### src/rtl/dac_multi_pkg.sv
// Shared types and helpers for the multi-channel DAC model.
// Holds the FSM encoding, code-to-voltage and slew arithmetic.
package dac_multi_pkg;

    typedef enum logic [0:0] {
        S_IDLE = 1'b0,
        S_XFER = 1'b1
    } state_e;

    // Codes are carried zero-extended to 16 bits, the widest supported.
    function automatic real code_to_volt(
        input logic [15:0] code,
        input int          width,
        input real         vref,
        input bit          bipolar
    );
        real full;
        real half;
        full = real'(32'd1 << width);
        half = full / 2.0;
        if (bipolar)
            return vref * (real'(code) - half) / half;
        return vref * real'(code) / full;
    endfunction

    // One slew step toward tgt; never overshoots and never wraps.
    function automatic logic [15:0] slew_next(
        input logic [15:0] cur,
        input logic [15:0] tgt,
        input int          step
    );
        logic signed [16:0] d;
        logic signed [16:0] mag;
        d   = $signed({1'b0, tgt}) - $signed({1'b0, cur});
        mag = (d < 0) ? -d : d;
        if (step == 0 || int'(mag) <= step)
            return tgt;
        if (d > 0)
            return cur + 16'(step);
        return cur - 16'(step);
    endfunction

endpackage

### src/rtl/dac_slew_chan.sv
// One DAC channel: target register plus slew-limited output code.
// settled is high whenever the output has reached its target.
module dac_slew_chan
    import dac_multi_pkg::*;
#(
    parameter int WIDTH      = 8,
    parameter int SLEW_STEP  = 0,
    parameter int RESET_CODE = 0
) (
    input  logic             clk,
    input  logic             rst_n,
    input  logic             load,
    input  logic [WIDTH-1:0] load_code,
    output logic [WIDTH-1:0] out_code,
    output logic             settled
);

    logic [WIDTH-1:0] dac_reg;

    // Target register, loaded by a write (auto) or a transfer (ldac).
    always_ff @(posedge clk or negedge rst_n) begin
        if (!rst_n)
            dac_reg <= WIDTH'(RESET_CODE);
        else if (load)
            dac_reg <= load_code;
    end

    // Output ramps toward the target as it stood before this edge.
    always_ff @(posedge clk or negedge rst_n) begin
        if (!rst_n)
            out_code <= WIDTH'(RESET_CODE);
        else
            out_code <= WIDTH'(slew_next(16'(out_code), 16'(dac_reg),
                                         SLEW_STEP));
    end

    assign settled = (out_code == dac_reg);

endmodule

### config.mk
export PLATFORM = ihp-sg13g2
export DESIGN_NAME = dac_slew_chan
export DESIGN_NICKNAME = d
export VERILOG_FILES = /design/src/rtl/dac_multi_pkg.sv /design/src/rtl/dac_slew_chan.sv
export SDC_FILE = /design/constraint.sdc
export NUM_CORES = 1
export LEC_CHECK = 0
export BUFFER_PORTS_ARGS = -buffer_cell sg13g2_buf_2
export CAP_MARGIN = 25
export CELL_PAD_IN_SITES_DETAIL_PLACEMENT = 1
export CELL_PAD_IN_SITES_GLOBAL_PLACEMENT = 1
export CORE_AREA = 18 18 81 84
export DETAILED_ROUTE_END_ITERATION = 12
export DIE_AREA = 0 0 99 102
export PLACE_DENSITY_LB_ADDON = 0.1
export SKIP_LAST_GASP = 1
export SLEW_MARGIN = 25
export SYNTH_ARGS = -nofsm -noshare
export SYNTH_HDL_FRONTEND = slang
export SYNTH_SLANG_ARGS = --single-unit
### constraint.sdc
create_clock -name clk -period 1 [get_ports clk]
set_input_delay 0.2 -clock clk [delete_from_list [all_inputs] [get_ports clk]]
set_output_delay 0.2 -clock clk [all_outputs]
set_load 0.05 [all_outputs]
### ihp-sg13g2_excerpts/config.mk
# From ihp-sg13g2/config.mk (excerpt)
# The design's config.mk overrides what is set with ?=.
export DONT_USE_CELLS += \
sg13g2_lgcp_1 \
sg13g2_sighold \
sg13g2_slgcp_1 \
sg13g2_dfrbp_2
export MIN_ROUTING_LAYER    ?= Metal2
export MAX_ROUTING_LAYER    ?= Metal5
### ihp-sg13g2_excerpts/tech.lef
# From ihp-sg13g2/lef/sg13g2_tech.lef (excerpt)
LAYER Metal2
  TYPE ROUTING ;
  DIRECTION VERTICAL ;
  PITCH 0.48 ;
  WIDTH 0.20 ;
END Metal2
LAYER Metal3
  TYPE ROUTING ;
  DIRECTION HORIZONTAL ;
  PITCH 0.42 ;
  WIDTH 0.20 ;
END Metal3
LAYER Metal4
  TYPE ROUTING ;
  DIRECTION VERTICAL ;
  PITCH 0.48 ;
  WIDTH 0.20 ;
END Metal4
LAYER Metal5
  TYPE ROUTING ;
  DIRECTION HORIZONTAL ;
  PITCH 0.42 ;
  WIDTH 0.20 ;
END Metal5
# From ihp-sg13g2/lef/sg13g2_stdcell.lef (excerpt)
SITE CoreSite
  CLASS CORE ;
  SIZE 0.48 BY 3.78 ;
END CoreSite
### ihp-sg13g2_excerpts/setRC.tcl
# From ihp-sg13g2/setRC.tcl (excerpt)
# kohm/um and pF/um, for estimates until the routed wires are extracted.
set_layer_rc -layer Metal2 -resistance 2.53519E-03 -capacitance 1.69121E-04
set_layer_rc -layer Metal3 -resistance 1.54329E-03 -capacitance 1.82832E-04
set_layer_rc -layer Metal4 -resistance 6.31424E-04 -capacitance 1.66454E-04
set_layer_rc -layer Metal5 -resistance 6.84051E-04 -capacitance 8.57431E-05
set_wire_rc -signal -resistance 2.07259E-03 -capacitance 1.73072E-04
set_wire_rc -clock -resistance 2.48603E-03 -capacitance 1.44812E-04
### ihp-sg13g2_excerpts/cells.lib
/* Excerpt of the cell library that the flow read, with its values unchanged. It holds, for a
   selection of cell families, the type with the most total area after synthesis (run 1). Some cells
   of the worst setup path after synthesis (run 1) are included. Delay tables are given for some
   arcs of that path, cut to the rows and columns near its slews and loads. Of an arc's conditions,
   only those that set its delay on the path are kept. Other cells, attributes and tables are
   omitted. */
/* ihp-sg13g2/lib/sg13g2_stdcell_typ_1p20V_25C.lib */
library (sg13g2_stdcell_typ_1p20V_25C) {
  delay_model : table_lookup;
  capacitive_load_unit (1,pf);
  leakage_power_unit : "1pW";
  time_unit : "1ns";
  voltage_unit : "1V";
  input_threshold_pct_fall : 50;
  input_threshold_pct_rise : 50;
  nom_temperature : 25;
  nom_voltage : 1.2;
  output_threshold_pct_fall : 50;
  output_threshold_pct_rise : 50;
  slew_lower_threshold_pct_fall : 20;
  slew_lower_threshold_pct_rise : 20;
  slew_upper_threshold_pct_fall : 80;
  slew_upper_threshold_pct_rise : 80;
  operating_conditions (sg13g2_stdcell_typ_1p20V_25C) {
    process : 1;
    temperature : 25;
    voltage : 1.2;
  }
  lu_table_template (TIMING_DELAY_7x7ds1) {
    variable_1 : input_net_transition;
    variable_2 : total_output_net_capacitance;
  }
  cell (sg13g2_dfrbpq_1) {
    area : 48.9888;
    cell_leakage_power : 510.516;
    pin (Q) {
      direction : "output";
      function : "IQ";
      timing () {
        related_pin : "CLK";
        timing_sense : non_unate;
        timing_type : rising_edge;
        cell_rise (TIMING_DELAY_7x7ds1) {
          index_1 ("0.0186, 0.0966");
          index_2 ("0.039, 0.0648, 0.108");
          values ( \
            "0.264872, 0.336742, 0.456284", \
            "0.303134, 0.374646, 0.494267" \
          );
        }
      }
    }
    pin (CLK) {
      direction : "input";
      capacitance : 0.00276968;
    }
    pin (D) {
      direction : "input";
      capacitance : 0.00141962;
    }
    pin (RESET_B) {
      direction : "input";
      capacitance : 0.00508666;
    }
    ff (IQ,IQN) {
      clear : "RESET_B'";
      clocked_on : "CLK";
      next_state : "D";
    }
  }
  cell (sg13g2_mux2_1) {
    area : 18.144;
    cell_leakage_power : 246.339;
    pin (X) {
      direction : "output";
      function : "(!S*A0)+(S*A1)";
    }
    pin (A0) {
      direction : "input";
      capacitance : 0.00278055;
    }
    pin (A1) {
      direction : "input";
      capacitance : 0.00288461;
    }
    pin (S) {
      direction : "input";
      capacitance : 0.00505031;
    }
  }
  cell (sg13g2_nand4_1) {
    area : 10.8864;
    cell_leakage_power : 91.5718;
    pin (Y) {
      direction : "output";
      function : "!(A*B*C*D)";
      timing () {
        related_pin : "D";
        timing_sense : negative_unate;
        timing_type : combinational;
        cell_fall (TIMING_DELAY_7x7ds1) {
          index_1 ("0.0186, 0.0966");
          index_2 ("0.001, 0.0234, 0.039");
          values ( \
            "0.0829563, 0.26089, 0.383439", \
            "0.108794, 0.289985, 0.412895" \
          );
        }
      }
    }
    pin (A) {
      direction : "input";
      capacitance : 0.00287103;
    }
    pin (B) {
      direction : "input";
      capacitance : 0.00301034;
    }
    pin (C) {
      direction : "input";
      capacitance : 0.00302907;
    }
    pin (D) {
      direction : "input";
      capacitance : 0.00299934;
    }
  }
  cell (sg13g2_nor2_1) {
    area : 7.2576;
    pin (Y) {
      direction : "output";
      function : "!(A+B)";
      timing () {
        related_pin : "A";
        timing_sense : negative_unate;
        timing_type : combinational;
        cell_rise (TIMING_DELAY_7x7ds1) {
          index_1 ("0.0186, 0.0966, 0.174");
          index_2 ("0.039, 0.0648");
          values ( \
            "0.262696, 0.410879", \
            "0.294121, 0.442904", \
            "0.322426, 0.471306" \
          );
        }
      }
    }
    pin (A) {
      direction : "input";
      capacitance : 0.00304068;
    }
    pin (B) {
      direction : "input";
      capacitance : 0.00291906;
    }
  }
  cell (sg13g2_xnor2_1) {
    area : 14.5152;
    cell_leakage_power : 194.767;
    pin (Y) {
      direction : "output";
      function : "!(A^B)";
      timing () {
        related_pin : "A";
        timing_sense : positive_unate;
        timing_type : combinational;
        when : "B";
        cell_rise (TIMING_DELAY_7x7ds1) {
          index_1 ("0.0966, 0.174, 0.3294, 0.6408");
          index_2 ("0.001, 0.0234");
          values ( \
            "0.10391, 0.172873", \
            "0.125105, 0.195179", \
            "0.155739, 0.228027", \
            "0.198068, 0.277419" \
          );
        }
      }
    }
    pin (A) {
      direction : "input";
      capacitance : 0.00562179;
    }
    pin (B) {
      direction : "input";
      capacitance : 0.00508831;
    }
  }
}
; After elaboration in Yosys (flattened, before gate mapping)
; Cells that the tools add are included.
[classes]
eq_ne = 1
[op_table]
columns = op, count
row1 = == test 8 bit, 1
[word_totals]
regBits = 16
in_bits = 11
elab_cells = 3

; Depth between registers and ports, before layout
; Gate-level depths: netlist (run 1).
[depth]
word_depth = 1
mapped_depth = 3
depth_no_buf = 3

; Least setup slack after synthesis (run 1)
; OpenSTA, ideal clock, no wires.
[synth_timing]
path_type = register -> output
from = register out_code[0]
to = output port settled
arrival_time_ns = 0.917
required_time_ns = 0.800
slack_ns = -0.117
stages_incl_launch_ff = 4
path_buffers = 0
cell_sequence = dfrbpq_1 -> xnor2_1 -> nand4_1 -> nor2_1
[synth_between]
elab_chain_len = 1
[synth_rtl]
columns = item, line_no
row1 = "start, declared", dac_slew_chan.sv:14  ; output logic [WIDTH-1:0] out_code,
row2 = "start signal, assigned", dac_slew_chan.sv:31  ; out_code <= WIDTH'(RESET_CODE);
row3 = "start signal, assigned", dac_slew_chan.sv:33  ; out_code <= WIDTH'(slew_next(16'(out_code), 16'(dac_reg),
row4 = == test 8 bit, dac_slew_chan.sv:37  ; assign settled = (out_code == dac_reg);
row5 = "end, declared", dac_slew_chan.sv:15  ; output logic settled
; No other way between the ends.

; Final worst setup path (run 1)
[layout_timing]
from = register dac_reg[7]
to = output port settled
[layout_between]
elab_chain_len = 1
[layout_rtl]
columns = item, line_no
row1 = "start, declared", dac_slew_chan.sv:18  ; logic [WIDTH-1:0] dac_reg;
row2 = "start signal, assigned", dac_slew_chan.sv:23  ; dac_reg <= WIDTH'(RESET_CODE);
row3 = "start signal, assigned", dac_slew_chan.sv:25  ; dac_reg <= load_code;
row4 = == test 8 bit, dac_slew_chan.sv:37
; No other way between the ends.

; The excerpt's cells in the synthesized netlist (run 1)
[synth_cell_usage]
columns = cell, count, total_area_um2
row1 = dfrbpq_1, 16, 783.8
row2 = mux2_1, 8, 145.2
row3 = xnor2_1, 8, 116.1
row4 = nand4_1, 2, 21.8
row5 = nor2_1, 1, 7.3
row6 = other types (1), 1, 14.5
row7 = all cells, 36, 1088.6

; Cell delays on the worst setup path before layout (run 1)
; OpenSTA, ideal clock, no wires.
[synth_launch]
path_type = register -> output
launch_clock_arrival_ns = 0.0000
[synth_path_arcs]
columns = cell, pins, edges, input_transition_ns, load_pF, arc_delay_ns, t_out_ns
row1 = dfrbpq_1, CLK to Q, rise to rise, 0.0000, 0.0556, 0.3022, 0.3022
row2 = xnor2_1, A to Y, rise to rise, 0.2324, 0.0031, 0.1433, 0.4455
row3 = nand4_1, D to Y, rise to fall, 0.0792, 0.0031, 0.1197, 0.5652
row4 = nor2_1, A to Y, fall to rise, 0.0822, 0.0500, 0.3517, 0.9169
[synth_capture]
arrival_time_ns = 0.9169
required_time_ns = 0.8000
slack_ns = -0.1169

==> results of run 1 <==
## cell type report
| type | count | area share |
|---|---|---|
| clock buffers | 8 | 0.0486 |
| multi-input cells | 19 | 0.213 |
| flip-flops and latches | 16 | 0.582 |
| repair buffers | 23 | 0.156 |
## timing repair
action	in CTS	in global routing
setup buffers	2	0
resized for setup	9	1
endpoints found under the setup margin	1	1
pin swaps	4	1
## how the worst max path moves through the flow
| stage | startpoint | end | slack, ns | cells after the start |
|---|---|---|---|---|
| 2_1_floorplan | out_code[3]$_DFF_PN0_ | settled | 0.003 | 3 |
| 3_3_place_gp | dac_reg[1]$_DFFE_PN0P_ | settled | 0.12 | 4 |
| 3_5_place_dp | dac_reg[1]$_DFFE_PN0P_ | settled | 0.11 | 4 |
| 4_1_cts | dac_reg[7]$_DFFE_PN0P_ | settled | -0.04 | 4 |
| 5_1_grt | out_code[2]$_DFF_PN0_ | settled | -0.10 | 4 |
| 6_report | dac_reg[7]$_DFFE_PN0P_ | settled | -0.02 | 4 |
## per-stage QoR
stage | area [sq um] | power (mW) | setup TNS (ns) | hold WS [ns]
5_1_grt | 1380 | 1.45 | -0.105 | 0.182
3_3_place_gp | 1270 | 1.12 | 0 | 0.214
3_5_place_dp | 1270 | 1.12 | 0 | 0.220
2_1_floorplan | 1100 | 1.06 | 0 | 0.210
6_report | 1380 | 1.39 | -0.0229 | 0.207
4_1_cts | 1380 | 1.40 | -0.0373 | 0.200
## Yosys cell counts, drive strengths merged
library cell,instances,share of area
mux2,8,0.13
buf,1,0.013
dfrbpq,16,0.72
nor2,1,0.0067
xnor2,8,0.11
nand4,2,0.020
## worst register-to-register path, delay by kind of cell, from the launching register on
family	cells	stage delay, ns
DFF	1	0.20
muxes	1	0.10
buffers and inverters	1	0.07
## metal layers
metal	wire length [um]	vias to the layer above	share of wire
Metal5	0	-	0
Metal4	0	0	0
Metal3	780	0	0.44
Metal2	977	139	0.56
Metal1	-	193	-
## cells by family (layout without fill, tap and decap cells)
kind of cell,after synthesis,in the layout,synth area share
xor gates and xnor gates,8,8,0.107
and+or+nand+nor,3,3,0.0267
muxes,8,8,0.133
DFF,16,16,0.720
buffers and inverters,1,31,0.0133
## report_power, final
group | internal, mW | switching, mW
sequential | 0.932 | 0.0269
combinational | 0.0714 | 0.0928
clock | 0.132 | 0.137
==> results.md, run 1 <==
* **kind of critical path** flip-flop to output port
* **Power Density** 1010 nW/um^2
* **Port-buffer cells** 19
* **number of antenna violations at the first check in global routing** 0
* **CTS Hold Bufs** 0
* **#FFs+latches synth** 16
* **Die Y-Extent** 102 um
* **ANT nets after route** 0
* **cell leakage power** 168 nW
* **average cell area after synthesis** 30.2 sq um
* **commonest cells after routing, fill and taps aside** buf_2 (23), dfrbpq_2 (11), xnor2_1 (8), mux2_1 (8), buf_1 (7)
* **source of the worst register-to-register timing path** dac_reg[7]$_DFFE_PN0P_
* **fraction of layout cells with a size suffix above 1** 0.545
* **Overall Global Routing Usage** 0.0277
* **wire length of the first global-routing pass** 2740 um
* **clock slew seen by the registers of the worst setup and hold paths** 0.05 ns
* **delay-heaviest family, CP** simple AND/OR/NAND/NOR gates
* **number of non-filler instances in the completed layout** 66
* **startpoint class of the critical path** flip-flop
* **Nets** 76
* **setup slack of the most critical reg-to-reg path** 0.52 ns
* **# diodes** 0
* **detailed-route wire length** 1760 um
* **Hold Fails Final Rpt** 0
* **net count after synthesis** 47
* **synthesis warning total** 1
* **fraction of the cycle the final worst path needs** 1.02
* **number of inserted filler cells in the final layout** 274
* **Congestion Overflow GR** 0
* **critical-path cell with the highest stage delay** dfrbpq_2
* **TritonCTS clock tree** done
* **unrepaired setup endpoints after global routing** true
* **portion of the post-synthesis area used by sequential elements** 0.720
* **footprint of the multi-input gates** 294 sq um
* **# H-tree levels** 2
* **First-pass DRT Iterations** 4
* **number of max-fanout violations in the final report** 0
* **first-iteration detailed-routing DRC count** 15
* **run status** finished, violations left
* **TritonCTS sink count** 16
* **endpoint of the lowest-slack register-to-register path** dac_reg[7]$_DFFE_PN0P_
* **worst clock skew** 0.00431 ns
* **Worst Tran Pin Value** 0.201 ns
* **post-detailed-route wirelength per cell** 26.6 um
* **GRT busiest layer** Metal2
* **count of maximum capacitance violations** 0
* **violated checks** negative setup slack
* **Placer Congestion** 0.480
* **Worst path max stage delay** 0.20 ns
* **slack of the critical path** -0.0229 ns
* **sum of buffers and inverters on the critical path** 1
* **Worst Reg2Reg Path Length in Cells** 2
* **synthesized area** 1090 sq um
* **Initial Util** 0.271
* **worst slew slack as a fraction of its limit** 0.920
* **GR Layer Usage Metal3** 0.0472
* **post-detailed-route via-to-cell ratio** 5.03
* **Metal2 GRT Util** 0.0654
* **Worst setup EP type** output port
* **num tapcells** 0
* **Num CTS Buffers** 5
* **total number of vias** 332
* **worst slack, placed** 0.110 ns
* **cells along the critical path** xnor2_1 > nand4_1 > nor2_2 > buf_8
* **Die Area** 10100 sq um
* **Clk Latency, worst-skew pair** 0.18 ns
* **largest net degree at the start of global routing** 9
* **utilization after layout** 0.344
* **instance count of the mapped netlist** 36
* **detailed-placement wirelength estimate** 1380 um
* **# setup viols final** 1
* **cell at the root of the clock tree** buf_2
* **Die X-Extent** 99 um
* **Top Ports** 20
* **Metal4 layer usage reported by global route** 0
* **area growth from synthesis to final layout** 26.8%
* **final-report max-slew violation count** 0
* **row count** 17
* **class of the worst hold path** input port to asynchronous set/reset pin
* **DR DRC count** 0
* **area taken by flip-flops and latches** 804 sq um
* **final critical-path required period** 1.02 ns
* **most common cell after layout, fill and taps aside** buf_2
* **via count of the first global-routing pass** 410
* **highest attainable clock frequency** 978 MHz
* **number of placed cells counting well taps** 56
* **unique cell type count in the Yosys netlist** 6
* **Clock Path Buffers** 2
* **data arrival at the endpoint of the critical path** 0.82 ns
* **largest driver fanout on the critical path** 2
* **worst ir drop on vdd** 0.00384 V
* **CP Data Required Time** 0.80 ns
* **area of the core** 4010 sq um
Power figures use the tool's default switching activity.
==> run 2, diff against run 1 <==
CELL_PAD_IN_SITES_DETAIL_PLACEMENT = unset   (was 1)
CELL_PAD_IN_SITES_GLOBAL_PLACEMENT = unset   (was 1)
PLACE_DENSITY_LB_ADDON = unset   (was 0.1)
==> run 2 against run 1 <==
The run still ends with negative setup slack unresolved. Wire length grew 0.46%. Core utilization up 0.23 points. Sequential share of layout area is 0.38 points lower. Sequential power hardly changed. Cell area is 0.66% higher. Critical path type unchanged.
==> results.md, run 2 (synthesis results as in run 1) <==
* **CP Data Required Time** 0.80 ns
* **cell area after layout** 1390 sq um
* **commonest cells after routing, fill and taps aside** buf_2 (24), dfrbpq_2 (11), xnor2_1 (8), mux2_1 (8), buf_1 (7)
* **Clock Path Buffers** 2
* **fraction of the cycle the final worst path needs** 1.03
* **largest net degree at the start of global routing** 9
* **TritonCTS sink count** 16
* **Die Area** 10100 sq um
* **count of maximum capacitance violations** 0
* **detailed-route wire length** 1770 um
* **row count** 17
* **setup slack of the most critical reg-to-reg path** 0.51 ns
* **Worst Reg2Reg Path Length in Cells** 2
* **area growth from synthesis to final layout** 27.7%
* **run status** finished, violations left
* **First-pass DRT Iterations** 2
* **setup TNS** -0.0271 ns
* **number of antenna violations at the first check in global routing** 0
* **Power Density** 1000 nW/um^2
* **worst clock skew** 0.0000381 ns
* **Overall Global Routing Usage** 0.0271
* **largest driver fanout on the critical path** 3
* **source of the worst register-to-register timing path** dac_reg[1]$_DFFE_PN0P_
* **Worst setup EP type** output port
* **# diodes** 0
* **Placer Congestion** 0.470
* **slack of the critical path** -0.0271 ns
* **startpoint class of the critical path** flip-flop
* **first-iteration detailed-routing DRC count** 23
* **timing startpoint of the critical path** dac_reg[4]$_DFFE_PN0P_
* **violated checks** negative setup slack
* **post-detailed-route wirelength per cell** 26.4 um
* **CTS Hold Bufs** 0
* **number of max-fanout violations in the final report** 0
* **fraction of layout cells with a size suffix above 1** 0.552
* **# setup viols final** 1
* **endpoint of the lowest-slack register-to-register path** dac_reg[1]$_DFFE_PN0P_
* **capturing element of the worst setup path** settled
* **final-report max-slew violation count** 0
* **Die Y-Extent** 102 um
* **TritonCTS clock tree** done
* **Congestion Overflow GR** 0
* **Initial Util** 0.271
* **placement-stage cell area** 1270 sq um
* **ANT nets after route** 0
* **total number of vias** 337
* **Nets** 77
* **cell leakage power** 170 nW
* **most common cell after layout, fill and taps aside** buf_2
* **Total Power** 1.39 mW
* **data arrival at the endpoint of the critical path** 0.83 ns
* **Clk Latency, worst-skew pair** 0.18 ns
* **cell at the root of the clock tree** buf_2
* **worst ir drop on vdd** 0.00796 V
* **num tapcells** 0
* **Hold Fails Final Rpt** 0
* **DR DRC count** 0
* **detailed-placement wirelength estimate** 1310 um
* **Port-buffer cells** 19
* **wire length of the first global-routing pass** 2590 um
* **highest attainable clock frequency** 974 MHz
* **post-detailed-route via-to-cell ratio** 5.03
* **Die X-Extent** 99 um
* **Num CTS Buffers** 5
* **unrepaired setup endpoints after global routing** true
* **via count of the first global-routing pass** 377
* **utilization after layout** 0.347
* **kind of critical path** flip-flop to output port
* **worst slew slack as a fraction of its limit** 0.949
* **area of the core** 4010 sq um
* **final critical-path required period** 1.03 ns
* **Top Ports** 20
* **# H-tree levels** 2
* **class of the worst hold path** input port to flip-flop
* **clock slew seen by the registers of the worst setup and hold paths** 0.05 ns
* **Worst Tran Pin Value** 0.127 ns
## run 2: how the worst min path moves through the flow
stage                     slack [ns]              startpoint  depth (start not counted)                      to
after detailed placement        0.22  dac_reg[7]$_DFFE_PN0P_                          0   out_code[7]$_DFF_PN0_
after global placement          0.21  dac_reg[0]$_DFFE_PN0P_                          0   out_code[0]$_DFF_PN0_
after CTS                       0.20            load_code[4]                          2  dac_reg[4]$_DFFE_PN0P_
after global routing            0.18            load_code[5]                          2  dac_reg[5]$_DFFE_PN0P_
final                           0.21            load_code[2]                          2  dac_reg[2]$_DFFE_PN0P_
after floorplan                 0.21  dac_reg[2]$_DFFE_PN0P_                          0   out_code[2]$_DFF_PN0_
## run 2: routing by layer
layer   share of wire  GRT usage  wire (um)
Metal2           0.61     0.0733       1080
Metal3           0.39     0.0386        685
Metal4         0.0028          0          5
Metal5              0          0          0
## run 2: worst max-delay path, stage by stage, from the launching register on
cell,delay [ns]
dfrbpq_2,0.21
xnor2_1,0.09
nand4_1,0.15
nor2_2,0.10
buf_8,0.10
## run 2: repair_timing
| item | CTS | global route |
|---|---|---|
| pin swaps | 4 | 4 |
| gates cloned | 0 | 0 |
| gates resized for setup | 6 | 4 |
| setup endpoints to repair | 1 | 1 |
| setup buffers | 1 | 2 |
## run 2: layout make-up
| class | instances | area [sq um] |
|---|---|---|
| Clock buffer | 8 | 67.1 |
| Fill cell | 268 | 2620 |
| Multi-Input combinational cell | 19 | 294 |
| Sequential cell | 16 | 804 |
| Timing Repair Buffer | 24 | 225 |
## run 2: power breakdown
group / internal (mW) / switching [mW] / total (mW)
clock network: 0.132 / 0.138 / 0.270
registers: 0.932 / 0.0261 / 0.958
logic: 0.0730 / 0.0938 / 0.167
total: 1.14 / 0.257 / 1.39
## run 2: through the flow
step	hold slack (ns)	setup slack, ns	instances
finish	0.207	-0.0271	67
global route	0.183	-0.109	67
CTS	0.197	-0.0491	65
detailed placement	0.218	0.111	56
global placement	0.214	0.104	56
floorplan	0.210	0.00312	36
==> run 3, diff against run 2 <==
ABC_AREA = 1   (was unset)
==> run 3 against run 2 <==
The flow now finishes without violations. Flip-flop and latch count unchanged. Combinational power increased by 7%. Synthesized cell count increased by 11%. Cell area increased by 0.78%. Sequential power about the same. Core utilization increased by 0.27 points. Power decreased by 2.5%. Sequential share of layout area decreased by 0.32 points. Die area unchanged. Via count decreased by 2.1%.
==> results.md, run 3 <==
* **Worst setup EP type** output port
* **unrepaired setup endpoints after global routing** true
* **setup slack of the most critical reg-to-reg path** 0.52 ns
* **fraction of the cycle the final worst path needs** 0.974
* **startpoint class of the critical path** flip-flop
* **synthesized area** 1110 sq um
* **utilization after layout** 0.349
* **final critical-path required period** 0.974 ns
* **endpoint of the lowest-slack register-to-register path** dac_reg[5]$_DFFE_PN0P_
* **unique cell type count in the Yosys netlist** 6
* **Worst Reg2Reg Path Length in Cells** 2
* **final-report max-slew violation count** 0
* **net count after synthesis** 51
* **synthesis warning total** 1
* **Congestion Overflow GR** 0
* **worst ir drop on vdd** 0.00471 V
* **cell leakage power** 169 nW
* **CTS Hold Bufs** 0
* **post-synthesis cell type with the largest combined area** dfrbpq_1
* **total number of vias** 330
* **cells along the critical path** xor2_1 > nor2_1 > nand2_1 > nor2_2 > buf_8
* **TritonCTS clock tree** done
* **post-detailed-route wirelength per cell** 23.7 um
* **combinational cell fraction of total power** 0.132
* **CP Data Required Time** 0.80 ns
* **#FFs+latches synth** 16
* **detailed-route wire length** 1610 um
* **count of maximum capacitance violations** 0
* **# H-tree levels** 2
* **sw frac** 0.183
* **number of inserted filler cells in the final layout** 269
* **Reg power frac** 0.705
* **cell types occupying the most area after synthesis** dfrbpq_1 (71%), mux2_1 (13%), xor2_1 (10%)
* **cell area after layout** 1400 sq um
* **Total Power** 1.36 mW
* **Num CTS Buffers** 5
* **TritonCTS sink count** 16
* **instance count of the mapped netlist** 40
* **Clock Path Buffers** 2
* **Port-buffer cells** 19
* **first-iteration detailed-routing DRC count** 16
* **class of the worst hold path** input port to asynchronous set/reset pin
* **detailed-placement wirelength estimate** 1280 um
* **Initial Util** 0.277
* **total net switching power** 0.249 mW
* **highest attainable clock frequency** 1030 MHz
* **Worst path max stage delay** 0.19 ns
* **commonest cells after routing, fill and taps aside** buf_2 (23), dfrbpq_2 (12), xor2_1 (8), mux2_1 (8), buf_1 (5)
* **cell with the most instances after synthesis** dfrbpq_1
* **area of the core** 4010 sq um
* **DR DRC count** 0
* **# diodes** 0
* **Clk Latency, worst-skew pair** 0.17 ns
* **share of Yosys cell area claimed by the top area cell type** 0.706
* **via count of the first global-routing pass** 372
* **worst clock skew** 0.0000688 ns
* **fraction of layout cells with a size suffix above 1** 0.588
* **setup TNS** 0 ns
* **internal portion of total power** 1.11 mW
* **portion of the post-synthesis area used by sequential elements** 0.706
* **largest net degree at the start of global routing** 9
* **# setup viols final** 0
* **Overall Global Routing Usage** 0.0263
* **Top Ports** 20
* **Die Area** 10100 sq um
* **Die X-Extent** 99 um
* **post-detailed-route via-to-cell ratio** 4.85
* **Power Density** 971 nW/um^2
* **Nets** 81
* **ANT nets after route** 0
* **row count** 17
* **number of antenna violations at the first check in global routing** 0
* **Clock Power Share** 0.163
* **Die Y-Extent** 102 um
* **area growth from synthesis to final layout** 26.1%
* **placement-stage cell area** 1290 sq um
* **cell at the root of the clock tree** buf_2
* **First-pass DRT Iterations** 4
* **kind of critical path** flip-flop to output port
* **largest driver fanout on the critical path** 2
* **wire length of the first global-routing pass** 2480 um
* **number of max-fanout violations in the final report** 0
* **Placer Congestion** 0.459
* **worst slew slack as a fraction of its limit** 0.917
* **source of the worst register-to-register timing path** dac_reg[5]$_DFFE_PN0P_
* **main flop type after synthesis** dfrbpq_1
* **num tapcells** 0
* **most common cell after layout, fill and taps aside** buf_2
* **critical-path cell with the highest stage delay** dfrbpq_1
* **ranking of synthesized cells by instance count** dfrbpq_1 (16), mux2_1 (8), xor2_1 (8)
* **clock slew seen by the registers of the worst setup and hold paths** 0.04 ns
* **data arrival at the endpoint of the critical path** 0.77 ns
* **average cell area after synthesis** 27.8 sq um
* **Worst Tran Pin Value** 0.207 ns
* **Hold Fails Final Rpt** 0
* **run status** finished clean
==> run 3: cell count changes after synthesis <==
cell,previous run,this run
nand4_1,2,0
xnor2_1,8,0
nand2_1,0,2
nor2_1,1,5
xor2_1,0,8
==> run 3: power by group through the flow <==
stage          clock network [mW]  logic [mW]  registers (mW)
6_report                    0.221       0.179           0.959
5_1_grt                     0.255       0.193           0.965
4_1_cts                     0.229       0.170           0.959
3_5_place_dp                    0       0.168           0.956
3_3_place_gp                    0       0.169           0.955
2_1_floorplan                   0      0.0633            1.00
==> run 3: final cells by class <==
class,count,area [sq um],area share
multi-input combinational,23,327,0.233
timing repair buffer,24,223,0.159
sequential,16,806,0.575
clock buffer,5,45.4,0.0324
==> run 3: worst max path at each step <==
stage                            from      end  cells after the start  slack (ns)
3_5_place_dp    out_code[0]$_DFF_PN0_  settled                      5        0.16
5_1_grt        dac_reg[5]$_DFFE_PN0P_  settled                      5       -0.05
6_report        out_code[6]$_DFF_PN0_  settled                      5        0.03
2_1_floorplan   out_code[3]$_DFF_PN0_  settled                      4        0.05
3_3_place_gp   dac_reg[0]$_DFFE_PN0P_  settled                      5        0.15
4_1_cts         out_code[7]$_DFF_PN0_  settled                      5      0.0007
==> run 3: worst max-delay path, delay by kind of cell, from the launching register on <==
kind / cells / cell delay [ns]
simple gates: 3 / 0.21
flops: 1 / 0.19
buf+inv: 1 / 0.09
xor+xnor: 1 / 0.10
==> run 3: kinds of logic after synthesis <==
logic type / Yosys count / synth area share
XOR/XNOR: 8 / 0.105
flip-flops: 16 / 0.706
buffers and inverters: 1 / 0.0131
AND/OR/NAND/NOR: 7 / 0.0458
multiplexers: 8 / 0.131
==> run 3: stage by stage <==
| step | setup WS [ns] | hold slack (ns) | instances |
|---|---|---|---|
| after global placement | 0.153 | 0.215 | 60 |
| final | 0.0264 | 0.193 | 68 |
| after CTS | 0.000746 | 0.186 | 65 |
| after detailed placement | 0.157 | 0.221 | 60 |
| after floorplan | 0.0509 | 0.210 | 40 |
| after global routing | -0.0516 | 0.170 | 68 |
==> run 3: per-layer routing <==
layer / vias to the layer above / GRT usage / routed length (um)
Metal4: 0 / 0 / 13
Metal5: - / 0 / 0
Metal2: 126 / 0.0654 / 855
Metal3: 2 / 0.0420 / 743
Metal1: 202 / - / -
==> run 3: what timing repair did <==
action,in CTS,in global routing
endpoints found under the setup margin,1,1
pin swaps,4,4
resized for setup,11,6
setup buffers,0,3
